[config.mk]
export PLATFORM = asap7
export DESIGN_NAME = seven_segment_capture
export DESIGN_NICKNAME = d
export VERILOG_FILES = /design/src/rtl/seven_segment_capture.sv
export SDC_FILE = /design/constraint.sdc
export NUM_CORES = 1
export LEC_CHECK = 0
export BUFFER_PORTS_ARGS = -buffer_cell BUFx2_ASAP7_75t_R
export CAP_MARGIN = 20
export CORE_MARGIN = 0.75
export CORE_UTILIZATION = 25
export CORNER = BC
export DETAILED_ROUTE_END_ITERATION = 8
export PLACE_DENSITY = 0.49
export SLEW_MARGIN = 10
export SYNTH_ARGS = -nofsm -noshare
export SYNTH_HDL_FRONTEND = slang
export SYNTH_SLANG_ARGS = --single-unit
[constraint.sdc]
# times in ps, capacitances in fF
create_clock -name clk -period 440 [get_ports clk]
set_clock_uncertainty 20 [all_clocks]
set_input_delay 110 -clock clk [delete_from_list [all_inputs] [get_ports clk]]
set_output_delay 110 -clock clk [all_outputs]
set_load 1 [all_outputs]
[src/rtl/seven_segment_capture.sv]
// seven_segment_capture: reads back a scanned, multiplexed 7-segment bus.
// Each {seg,dig_sel} sample must stay unchanged for STABLE_CYCLES samples
// before it is committed to that digit's slot. The slot then holds either a
// decoded hex value, a blank marker, or raises an error for an unknown pattern.
// frame_done pulses once every digit has been committed at least once.
module seven_segment_capture #(
    parameter int DIGITS        = 4,
    parameter int STABLE_CYCLES = 3,
    parameter int SEG_ON        = 1
) (
    input  logic                  clk,
    input  logic                  rst,
    input  logic [6:0]            seg,
    input  logic [DIGITS-1:0]     dig_sel,
    output logic [4*DIGITS-1:0]   hex_out,
    output logic [DIGITS-1:0]     digit_valid,
    output logic [DIGITS-1:0]     blank,
    output logic                  err,
    output logic [2:0]            err_digit,
    output logic                  frame_done
);

    localparam int CW = $clog2(STABLE_CYCLES + 1);

    typedef enum logic {COLLECT = 1'b0} frame_state_t;

    logic [6:0]        seg_eff;
    logic [6:0]        seg_q;
    logic [DIGITS-1:0] dig_q;
    logic [CW-1:0]     run_cnt;
    logic              same;
    logic              commit;
    logic [4:0]        dec;
    logic [2:0]        sel_idx;
    logic [DIGITS-1:0] mask_q, mask_n;
    frame_state_t      state_q, state_n;
    logic              frame_n;

    // Pattern table: {legal, value}. All-off and unknown patterns are not legal.
    function automatic logic [4:0] decode(input logic [6:0] p);
        case (p)
            7'h7E: decode = {1'b1, 4'h0};
            7'h30: decode = {1'b1, 4'h1};
            7'h6D: decode = {1'b1, 4'h2};
            7'h79: decode = {1'b1, 4'h3};
            7'h33: decode = {1'b1, 4'h4};
            7'h5B: decode = {1'b1, 4'h5};
            7'h5F: decode = {1'b1, 4'h6};
            7'h70: decode = {1'b1, 4'h7};
            7'h7F: decode = {1'b1, 4'h8};
            7'h7B: decode = {1'b1, 4'h9};
            7'h77: decode = {1'b1, 4'hA};
            7'h1F: decode = {1'b1, 4'hB};
            7'h4E: decode = {1'b1, 4'hC};
            7'h3D: decode = {1'b1, 4'hD};
            7'h4F: decode = {1'b1, 4'hE};
            7'h47: decode = {1'b1, 4'hF};
            default: decode = 5'b0;
        endcase
    endfunction

    // Normalise segment polarity and compare the new sample with the held one.
    always_comb begin
        seg_eff = (SEG_ON != 0) ? seg : ~seg;
        same    = (seg_eff == seg_q) && (dig_sel == dig_q);
        // Run counter counts repeats after the first sample, so STABLE_CYCLES
        // identical samples are reached when it reads STABLE_CYCLES-1.
        commit  = (run_cnt == CW'(STABLE_CYCLES - 1)) && $onehot(dig_q);
        dec     = decode(seg_q);
    end

    // Index of the currently selected digit (dig_q is one-hot when used).
    always_comb begin
        sel_idx = '0;
        for (int unsigned i = 0; i < DIGITS; i++) begin
            if (dig_q[i]) sel_idx = 3'(i);
        end
    end

    // Input sample register and saturating stability counter.
    always_ff @(posedge clk or posedge rst) begin
        if (rst) begin
            seg_q   <= '0;
            dig_q   <= '0;
            run_cnt <= '0;
        end else begin
            seg_q <= seg_eff;
            dig_q <= dig_sel;
            if (same && $onehot(dig_q)) begin
                if (run_cnt != CW'(STABLE_CYCLES)) run_cnt <= run_cnt + 1'b1;
            end else begin
                run_cnt <= '0;
            end
        end
    end

    // Per-digit result slots and error reporting on commit.
    always_ff @(posedge clk or posedge rst) begin
        if (rst) begin
            hex_out     <= '0;
            digit_valid <= '0;
            blank       <= '0;
            err         <= 1'b0;
            err_digit   <= '0;
        end else begin
            err <= 1'b0;
            if (commit) begin
                for (int unsigned i = 0; i < DIGITS; i++) begin
                    if (dig_q[i]) begin
                        if (dec[4]) begin
                            hex_out[4*i +: 4] <= dec[3:0];
                            digit_valid[i]    <= 1'b1;
                            blank[i]          <= 1'b0;
                        end else begin
                            digit_valid[i] <= 1'b0;
                            blank[i]       <= (seg_q == '0);
                        end
                    end
                end
                if (!dec[4] && (seg_q != '0)) begin
                    err       <= 1'b1;
                    err_digit <= sel_idx;
                end
            end
        end
    end

    // Frame tracking: the commit that completes the mask clears it in the same
    // step, so the next frame starts empty and re-commits never re-pulse.
    always_comb begin
        state_n = state_q;
        mask_n  = mask_q;
        frame_n = 1'b0;
        case (state_q)
            COLLECT: begin
                if (commit) begin
                    mask_n = mask_q | dig_q;
                    if (&mask_n) begin
                        frame_n = 1'b1;
                        mask_n  = '0;
                    end
                end
            end
            default: state_n = COLLECT;
        endcase
    end

    // Frame state, mask and frame_done pulse registers.
    always_ff @(posedge clk or posedge rst) begin
        if (rst) begin
            state_q    <= COLLECT;
            mask_q     <= '0;
            frame_done <= 1'b0;
        end else begin
            state_q    <= state_n;
            mask_q     <= mask_n;
            frame_done <= frame_n;
        end
    end

endmodule
* Word level (Yosys, flattened, before mapping)
Index checks and enable logic that the tools add are counted.
** Word-level totals
- Output and inout bits :: 29
- Logic and storage cells :: 76
- Input bits :: 13
- Flip-flop bits (word level) :: 46
** Operators by class
- Reductions and logical operators :: 17
- Equal/unequal tests :: 22
- Muxes and demuxes :: 13
- $add $sub $neg :: 4
- Bitwise logic cells :: 1
** Operators by type and width (number)
- == test 7 bit, second input constant :: 12
- one-hot mux 5 bit (16 select lines) :: 1
- == test 7 x 6 -> 1 bit, second input constant :: 3
- AND reduction 3 bit :: 4
- AND reduction 2 bit :: 5
- == test 7 x 5 -> 1 bit, second input constant :: 1
- == test 7 bit :: 1
- zero test 7 bit :: 1
- two-way mux 1 bit :: 7
- nonzero test 7 bit :: 1
- two-way mux 3 bit :: 2
- adder 1 x 1 -> 2 bit :: 2
- == test 4 bit :: 1
- logical AND 1 bit :: 4
- two-way mux 2 bit :: 2
- two-way mux 4 bit :: 1
- OR 4 bit :: 1
- AND reduction 4 bit :: 1
- adder 2 x 2 -> 3 bit :: 1
- == test 3 x 1 -> 1 bit, second input constant :: 1
- adder 2 x 1 -> 2 bit, second input constant :: 1
- == test 2 bit, second input constant :: 1
- != test 2 x 1 -> 1 bit, second input constant :: 1
- != test 2 bit, second input constant :: 1
- zero test 1 bit :: 1

* Depth between registers and ports, before layout
Gate-level depths: netlist of run 1.
- Depth in word-level cells :: 6
- Depth in mapped cells :: 8
- Gate-level depth less buffers :: 6

* Worst setup path before layout of run 1
OpenSTA, ideal clock, no wires.
- Kind :: input-to-reg
- From :: in seg[1]
- To :: reg run_cnt[0]
- Stages on the path :: 5
- Arrival time :: 206.0 ps
- Setup time :: 14.7 ps
- Buffers on the path :: 0
- Required time :: 405.3 ps
- Slack :: 199.3 ps
- Cells stage by stage :: XOR2x2 > AND4x1 > AND4x1 > OA21x2 > OA21x2
** Between the ends
- Cells in the longest elaborated chain, start to end :: 4
- Elaborated cells between the ends (all ways) :: 5
- Classes of those cells :: 2 x eq/ne; 1 x mux; 2 x reduce/logical
** RTL lines
- from (decl) :: RTL line 13 : input logic [6:0] seg,
- == test 7 bit (*) :: RTL line 65 : same = (seg_eff == seg_q) && (dig_sel == dig_q);
- logical AND 1 bit (*) :: RTL line 65
- logical AND 1 bit (*) :: RTL line 89 : if (same && $onehot(dig_q)) begin
- != test 2 x 1 -> 1 bit (no line) or two-way mux 2 bit (tied branches)
- to (signal assigned) :: RTL line 90 : if (run_cnt != CW'(STABLE_CYCLES)) run_cnt <= run_cnt + 1'b1;
- to (decl) :: RTL line 30 : logic [CW-1:0] run_cnt;
Mark *: on every way between the ends. The rest lies on a longest branch, timed or not.
A chain may end at the register's enable or synchronous reset.

* Worst setup path after layout of run 1
- From :: reg seg_q[3]
- To :: reg hex_out[9]
** Between the ends
- Cells in the longest elaborated chain, start to end :: 3
- Elaborated cells between the ends (all ways) :: 18
- Classes of those cells :: 16 x eq/ne; 1 x mux; 1 x reduce/logical
** RTL lines
- from (decl) :: RTL line 28 : logic [6:0] seg_q;
- from (signal assigned) :: RTL line 87 : seg_q <= seg_eff;
- == test 7 bit, or another cell as far along :: RTL line 41 : case (p)
- one-hot mux 5 bit (16 select lines) (*) :: RTL line 41
- AND reduction 3 bit (no line)
- to (signal, indexed assignment) :: RTL line 111 : hex_out[4*i +: 4] <= dec[3:0];
- to (decl) :: RTL line 15 : output logic [4*DIGITS-1:0] hex_out,
Marked as above.

==> results of run 1 <==
## logic make-up (layout without fill, tap and decap cells)
logic type                after synthesis  count (layout)
xor gates and xnor gates               12              12
buffers and inverters                  58              93
and+or+nand+nor                        94              94
AOI/OAI and AO/OA                      49              49
other                                   2              46
DFF                                    45              45
## area by class of cell
class                      count  area [um^2]
fill                         732          104
sequential                    45         17.1
multi-input combinational    155         16.7
timing repair buffer          41         3.00
tap                           90         2.62
tie                           46         2.01
inverter                      44         1.94
clock buffer                   6        0.583
clock inverter                 2        0.175
## per-layer routing
layer	track usage	up-vias
M7	0	-
M6	0	0
M5	0.0138	0
M4	0.0171	23
M3	0.0862	120
M2	0.114	1418
M1	-	989
## state kept, by name, summed over array words and instances, names as in the netlist
name,count
mask_q,4
frame_done,1
digit_valid,4
dig_q,4
hex_out,16
seg_q,7
run_cnt,2
blank,4
err,1
err_digit,2
## metrics by stage
| step | util | cell area [um^2] | hold slack (ps) | power [uW] |
|---|---|---|---|---|
| after floorplan | - | 39.2 | 17.3 | 133 |
| after detailed placement | 0.292 | 43.3 | 18.9 | 135 |
| after global placement | 0.292 | 43.3 | 18.7 | 135 |
| final | 0.297 | 44.1 | 18.9 | 218 |
| after global routing | 0.297 | 44.1 | 20.2 | 228 |
| after CTS | 0.297 | 44.1 | 19.4 | 222 |
## cells in the mapped netlist, drive strengths merged (6+ instances only)
library cell	count	area, um^2
XOR2	12	1.92
AOI21	18	2.10
INV	44	1.94
AO21	7	0.612
AND4	13	1.33
DFFASRHQN	45	17.1
OR2	7	0.612
AND3	23	2.01
AND2	6	0.525
NOR2	9	0.904
OA21	15	1.53
AND5	7	0.816
NAND2	12	1.05
BUF	14	1.53
OR5	6	0.700
## power breakdown
part	leakage (uW)	internal (uW)	switching (uW)
registers	0.00468	93.4	6.79
logic	0.0164	13.3	18.1
clock network	0.000554	33.4	53.4
## worst min-delay path by stage
stage                   start   endpoint  slack [ps]  cells after the start
floorplan           mask_q[0]  mask_q[0]          17                      1
global placement    mask_q[3]  mask_q[3]          19                      1
detailed placement  mask_q[2]  mask_q[2]          19                      1
CTS                 mask_q[0]  mask_q[0]          19                      1
global route        mask_q[0]  mask_q[0]          20                      1
finish              mask_q[0]  mask_q[0]          19                      1
==> flow_summary.yaml, run 1 <==
cts:
  htree_levels: 2
  postCtsHoldBufs: 0
  cts_tree: "built"
  clk_latency_ps: 44
  post_cts_resized: 0
  cts_buffers: 5
  clk_pin_slew_ps: 22
  postCtsSetupBuffers: 0
  cts_sinks: 45
  cts_root_buf: "BUFx4"
  clk_path_buf_depth: 2
logic_synthesis:
  synth_top_flop_cell: "DFFASRHQNx1"
  synthCells: 260
  synth.avg_cell_area_um2: 0.143
  synth_area_um2: 37.3
  ys_seq_area_frac: 0.457
  synth.distinct_cells: 34
  ys_warn_count: 1
  synth_adder_area_share: 0
  synth-compound-area-share: 0.149
  ys_ff_latch: 45
  synth-simple-area-share: 0.247
  synth-xor-area-share: 0.0516
  asyncSetResetFlopFracSynth: 1.00
  synth_comb_area_leader: "simple AND/OR/NAND/NOR gates"
critical_path:
  cp.required_ps: 451
  path_depth: 6
  crit_chain: "NOR2x1, AND5x1, OR5x1, OR4x2, NAND2x1, AO21x1"
  r2r_slack_ps: 155
  crit_arrival_ps: 296
  max_stage_delay_ps: 77
  cp-end-kind: "flop"
  crit_start: "seg_q[3]"
  crit_path_end: "hex_out[9]"
  crit_path_max_fanout: 14
  rr_startpoint: "seg_q[3]"
  cpLargestDelayFamily: "simple AND/OR/NAND/NOR gates"
  critical_path_class: "flop to flop"
  r2r_cells: 6
  cp_slowest_cell: "DFFASRHQNx1"
  startpoint_type: "flop"
  cp_num_buf_inv: 0
  r2r_end: "hex_out[9]"
power_and_ir_drop:
  p_leak_uw: 0.0216
  peakVddDrop_mv: 1.35
  power.density_nw_per_um2: 4960
layout:
  instances_no_fill: 429
  num_antenna_cells: 0
  nNetsFinal: 351
  drive_gt1_frac: 0.286
  layout_common_cells: "45 x DFFASRHQNx1, 45 x TIEHIx1, 43 x INVx1"
  area_growth_pct: 18.2
placement:
  dp_hpwl_um: 540
  gp_congestion: 0.549
  port_buffers: 40
  dpl.cell_count: 421
  dp_slack_ps: 160
route:
  top_layer: "M5"
  routed_wl_um: 695
  vias_per_cell: 5.94
  drt-m2-wl_um: 310
  first_iter_violations: 36
  drc: 0
  vias: 2550
  postRouteAntennaNets: 0
  wl_per_cell_um: 1.62
  wl_m3_um: 318
  wl_m4_um: 45
  first_pass_iters: 3
worst_hold_path:
  min_path_type: "flop to flop"
sta:
  rsz0062_at_grt: "no"
  drv_slew: 0
  finalCritPeriodShare: 0.649
  max-slew-margin-rel: 0.618
  worst_slew_pin_slew_ps: 122
  setup_ws_ps: 155
  final_hold_viol_count: 0
  min_period_ps: 285
  setup-violations-final: 0
  clock.fmax_mhz: 3500
  fin_setup_tns_ps: 0
grt:
  grt_pass1_wl_um: 1180
  grt_max_degree: 46
  grt-ovfl-total: 0
  grt_pass1_vias: 2388
  grt_usage: 0.0473
die:
  fp.dieH_um: 13.7
  die_w_um: 13.7
  num_io_pins: 42
  rows: 45
  design.core.area_um2: 148
  initial_utilization: 0.252
  dieArea_um2: 188
run:
  maxCapViolCount: 0
run_status:
  status: "complete, no violations"
No activity file was read; power rests on OpenSTA's default activity.
==> run 2, diff against run 1 <==
PLACE_DENSITY = 0.51   (was 0.49)
clock period = 230 ps   (was 440 ps; I/O delays follow)
==> run 2 against run 1 <==
Against the previous run:
- largest power group is now clock
- worst setup slack got worse by 180 ps
- the flow now finishes with violations (negative setup slack)
- largest cell class is now multi-input combinational cells
- fmax is 14% higher
- wire length increased by 14%
- sequential power rose by 83%
- sequential cell count did not move
- final area up 16%
- total power rose by 120%
- non-clock buffer count is 69 higher
- critical path type unchanged
- via count is 15% higher
- cell count up 16%
- critical path depth is 2 higher
- combinational power rose to 3.3 times the previous value
==> flow_summary.yaml, run 2 (synthesis results as in run 1) <==
layout:
  seqCellArea_um2: 17.1
  area_growth_pct: 37.6
  largest-register: "hex_out"
  multiInputGateArea_um2: 17.3
  num_antenna_cells: 0
  nNetsFinal: 421
  mostFrequentLayoutCell: "BUFx2"
  drive_gt1_frac: 0.428
  largest_reg_flops: 16
  reg_top3: "hex_out x16, seg_q x7"
  layout_common_cells: "54 x BUFx2, 47 x BUFx3, 45 x DFFASRHQNx1, 45 x TIEHIx1, 41 x INVx1"
  fillers: 724
cts:
  cts_sinks: 45
  clk_path_buf_depth: 2
  cts_tree: "built"
  htree_levels: 2
  cts_root_buf: "BUFx4"
  clk_latency_ps: 45
  cts_buffers: 5
  clk_pin_slew_ps: 22
critical_path:
  cp.required_ps: 242
  rr_startpoint: "seg_q[0]"
  cp_slowest_cell: "DFFASRHQNx1"
  crit_arrival_ps: 264
  crit_path_end: "hex_out[4]"
  critical_path_class: "flop to flop"
  r2r_slack_ps: -21
  crit_chain: "BUFx6f, INVx1, AND5x1, OR5x1, OR4x2, BUFx3, AND3x1, AOI21x1"
  max_stage_delay_ps: 48
  cp-end-kind: "flop"
  startpoint_type: "flop"
  r2r_cells: 8
  crit_start: "seg_q[0]"
  crit_path_max_fanout: 12
  r2r_end: "hex_out[4]"
placement:
  port_buffers: 40
  dp_hpwl_um: 616
  gp_congestion: 0.539
  dp_slack_ps: -21.4
die:
  dieArea_um2: 188
  die_w_um: 13.7
  rows: 45
  design.core.area_um2: 148
  num_io_pins: 42
  fp.dieH_um: 13.7
  initial_utilization: 0.252
route:
  wl_per_cell_um: 1.59
  drc: 0
  vias_per_cell: 5.85
  first_pass_iters: 4
  vias: 2920
  postRouteAntennaNets: 0
  routed_wl_um: 795
  first_iter_violations: 89
run:
  maxCapViolCount: 0
power_and_ir_drop:
  power.density_nw_per_um2: 9470
  peakVddDrop_mv: 3.99
  p_leak_uw: 0.0287
grt:
  grt-ovfl-total: 0
  grt_pass1_wl_um: 1330
  grt_max_degree: 29
  grt_pass1_vias: 2715
  grt_usage: 0.0551
sta:
  max-slew-margin-rel: 0.799
  rsz0062_at_grt: "yes"
  final_hold_viol_count: 0
  setup_ws_ps: -21.3
  worst_slew_pin_slew_ps: 64.4
  drv_slew: 0
  finalCritPeriodShare: 1.09
  hold_ws_ps: 2.42
  min_period_ps: 251
  clock.fmax_mhz: 3980
  setup-violations-final: 23
worst_hold_path:
  min_path_type: "input pin to async pin"
run_status:
  status: "complete, but fails checks"
  violations: "negative setup slack"
[run 2: changes by cell type in the layout (fill, tap and decap cells not counted), sizes merged]
| cell | delta |
|---|---|
| BUF | +69 |
| OR4 | +1 |
[run 2: layout make-up]
type                    instances  area share
tie cells                      46      0.0392
well taps                      90      0.0512
multi-input cells             156       0.338
repair buffers                110       0.182
clock inverters                 2     0.00398
clock buffers                   6      0.0145
flip-flops and latches         45       0.332
inverters                      44      0.0384
[run 2: through the flow]
stage | cells | TNS, ps | cell area, um^2 | util | total power (uW)
2_1_floorplan | 304 | -52.3 | 39.5 | - | 256
3_3_place_gp | 465 | -327 | 47.9 | 0.323 | 279
3_5_place_dp | 465 | -369 | 47.9 | 0.323 | 280
4_1_cts | 494 | -416 | 50.9 | 0.343 | 489
5_1_grt | 499 | -551 | 51.3 | 0.346 | 506
6_report | 499 | -408 | 51.3 | 0.346 | 486
[run 2: worst min-delay path by stage]
stage,start,endpoint,slack [ps]
floorplan,mask_q[0],mask_q[0],17
global placement,mask_q[2],mask_q[2],19
detailed placement,mask_q[3],mask_q[3],20
CTS,seg[6],seg_q[6],1
global route,seg[1],seg_q[1],0.04
finish,rst,seg_q[0],2
[run 2: repair_timing]
action	4_1_cts	5_1_grt
pin swaps	12	7
endpoints found under the setup margin	23	23
gates cloned	1	0
endpoints found under the hold margin	11	3
setup buffers	9	2
hold buffers	11	3
resized for setup	5	1
[run 2: power breakdown]
part           internal, uW  leakage, uW  switching [uW]
clock                  89.0     0.000772             111
combinational          50.4       0.0232            52.4
sequential              179      0.00468            4.45
[run 2: metal layers]
metal / vias to the layer above / track usage / wire (um)
M4: 29 / 0.0146 / 50
M6: 0 / 0 / 0
M1: 1131 / - / -
M5: 0 / 0.0190 / 24
M3: 149 / 0.106 / 382
M7: - / 0 / 0
M2: 1611 / 0.129 / 336
[run 2: critical path, delay by kind of cell, from the launching register on]
kind            cells  cell delay (ps)
compound gates      1                9
buf+inv             3               52
flops               1               48
simple gates        4              104
==> run 3, diff against run 2 <==
PLACE_DENSITY = 0.47   (was 0.51)
==> run 3 against run 2 <==
Against the previous run:
- the flow still finishes with violations (negative setup slack)
- final area up 1.1%
- hold slack better by 0.63 ps
- fmax increased by 0.52%
- non-clock buffer count up 1
- sequential power about the same
- combinational power about the same
- clock power about the same
- via count is 2.6% lower
- critical path depth increased by 1
==> flow_summary.yaml, run 3 (synthesis results as in run 1) <==
run_status:
  status: "complete, but fails checks"
  violations: "negative setup slack"
layout:
  mostFrequentLayoutCell: "BUFx2"
  largest-register: "hex_out"
  layout_common_cells: "51 x BUFx2, 46 x BUFx3, 45 x DFFASRHQNx1, 45 x TIEHIx1, 40 x INVx1"
  area_growth_pct: 39.1
  drive_gt1_frac: 0.434
  nNetsFinal: 422
  num_antenna_cells: 0
  reg_top3: "hex_out x16, seg_q x7"
  largest_reg_flops: 16
  post-route-cell-area_um2: 51.9
critical_path:
  critical_path_class: "flop to flop"
  crit_path_max_fanout: 6
  startpoint_type: "flop"
  r2r_end: "hex_out[10]"
  rr_startpoint: "seg_q[0]"
  crit_start: "seg_q[0]"
  crit_path_end: "hex_out[10]"
  crit_arrival_ps: 262
  cp.required_ps: 242
  cp-end-kind: "flop"
  r2r_cells: 9
  r2r_slack_ps: -20
route:
  routed_wl_um: 815
  wl_m3_um: 389
  vias: 2845
  wl_m4_um: 45
  drc: 0
  vias_per_cell: 5.69
  postRouteAntennaNets: 0
  first_iter_violations: 82
  first_pass_iters: 3
  drt-m2-wl_um: 364
  wl_per_cell_um: 1.63
cts:
  clk_path_buf_depth: 2
  htree_levels: 2
  clk_latency_ps: 44
  cts_buffers: 5
  clk_pin_slew_ps: 22
  cts_tree: "built"
  cts_root_buf: "BUFx4"
  cts_sinks: 45
die:
  rows: 45
  fp.dieH_um: 13.7
  dieArea_um2: 188
  design.core.area_um2: 148
  die_w_um: 13.7
  initial_utilization: 0.252
  num_io_pins: 42
worst_hold_path:
  min_path_type: "input pin to flop"
run:
  maxCapViolCount: 0
grt:
  busiest_layer: "M2"
  gr-usage-m3: 0.109
  grt_util_m2: 0.133
  grt_use_m4: 0.0165
  grt_max_degree: 26
  grt-ovfl-total: 0
  grt_pass1_vias: 2789
  grt_usage: 0.0557
  grt_pass1_wl_um: 1360
placement:
  dp_hpwl_um: 611
  gp_congestion: 0.545
  port_buffers: 40
  dpl_cell_area_um2: 47.7
  dp_slack_ps: -25.2
sta:
  drv_slew: 0
  hold_ws_ps: 3.05
  min_period_ps: 250
  final_hold_viol_count: 0
  max-slew-margin-rel: 0.768
  rsz0062_at_grt: "yes"
  worst_slew_pin_slew_ps: 74.1
  setup_ws_ps: -20.0
  setup-violations-final: 23
  clock.fmax_mhz: 4000
  finalCritPeriodShare: 1.09
power_and_ir_drop:
  p_leak_uw: 0.0296
  peakVddDrop_mv: 3.60
  power.density_nw_per_um2: 9390
  total_power_uw: 487
[run 3: changes by cell type in the layout (fill, tap and decap cells not counted), sizes merged]
cell / change
BUF: +1
[run 3: layout make-up]
cell class	instances	area, um^2
fillers	748	96.4
tie cells	46	2.01
repair buffers	111	9.78
multi-input cells	156	17.5
flip-flops and latches	45	17.1
inverters	44	2.01
clock inverters	2	0.190
well taps	90	2.62
clock buffers	6	0.744
[run 3: metrics by stage]
stage               TNS, ps  std cells  utilization
CTS                    -335        496        0.346
global route           -464        500        0.350
detailed placement     -387        463        0.322
finish                 -358        500        0.350
floorplan             -52.3        304            -
global placement       -359        463        0.322
[run 3: critical path, stage by stage (launching register included)]
cell and delay, ps:
DFFASRHQNx1 54, BUFx6f 21, XOR2x2 19, OR5x1 34, NAND3x1 20, OR4x2 22
BUFx6f 15, NAND2x2 7, BUFx6f 15, AOI21x1 8
[run 3: worst min-delay path by stage]
| stage | to | depth (start not counted) | startpoint | slack, ps |
|---|---|---|---|---|
| after CTS | dig_q[1] | 2 | dig_sel[1] | 2 |
| final | dig_q[1] | 2 | dig_sel[1] | 3 |
| after floorplan | mask_q[0] | 1 | mask_q[0] | 17 |
| after detailed placement | mask_q[0] | 1 | mask_q[0] | 19 |
| after global routing | dig_q[1] | 2 | dig_sel[1] | 1 |
| after global placement | mask_q[3] | 1 | mask_q[3] | 19 |
[run 3: where the power goes]
| part | leakage [uW] | switching (uW) | internal, uW | total [uW] |
|---|---|---|---|---|
| clock | 0.000756 | 109 | 88.1 | 198 |
| sequential | 0.00468 | 4.71 | 179 | 183 |
| combinational | 0.0241 | 53.6 | 52.6 | 106 |
| total | 0.0296 | 168 | 319 | 487 |
[run 3: repair_timing]
action                                 CTS  global route
gates resized for setup                 14             5
pin swaps                               26             9
hold buffers                            11             0
setup buffers                           12             4
endpoints found under the hold margin   11             0
gates cloned                             3             0
setup endpoints to repair               23            25
[run 3: per-layer routing]
metal  vias to the layer above  part of all wire
M5                           0             0.018
M3                         106              0.48
M7                           -                 0
M4                          22             0.055
M2                        1584              0.45
M6                           0                 0
M1                        1133                 -
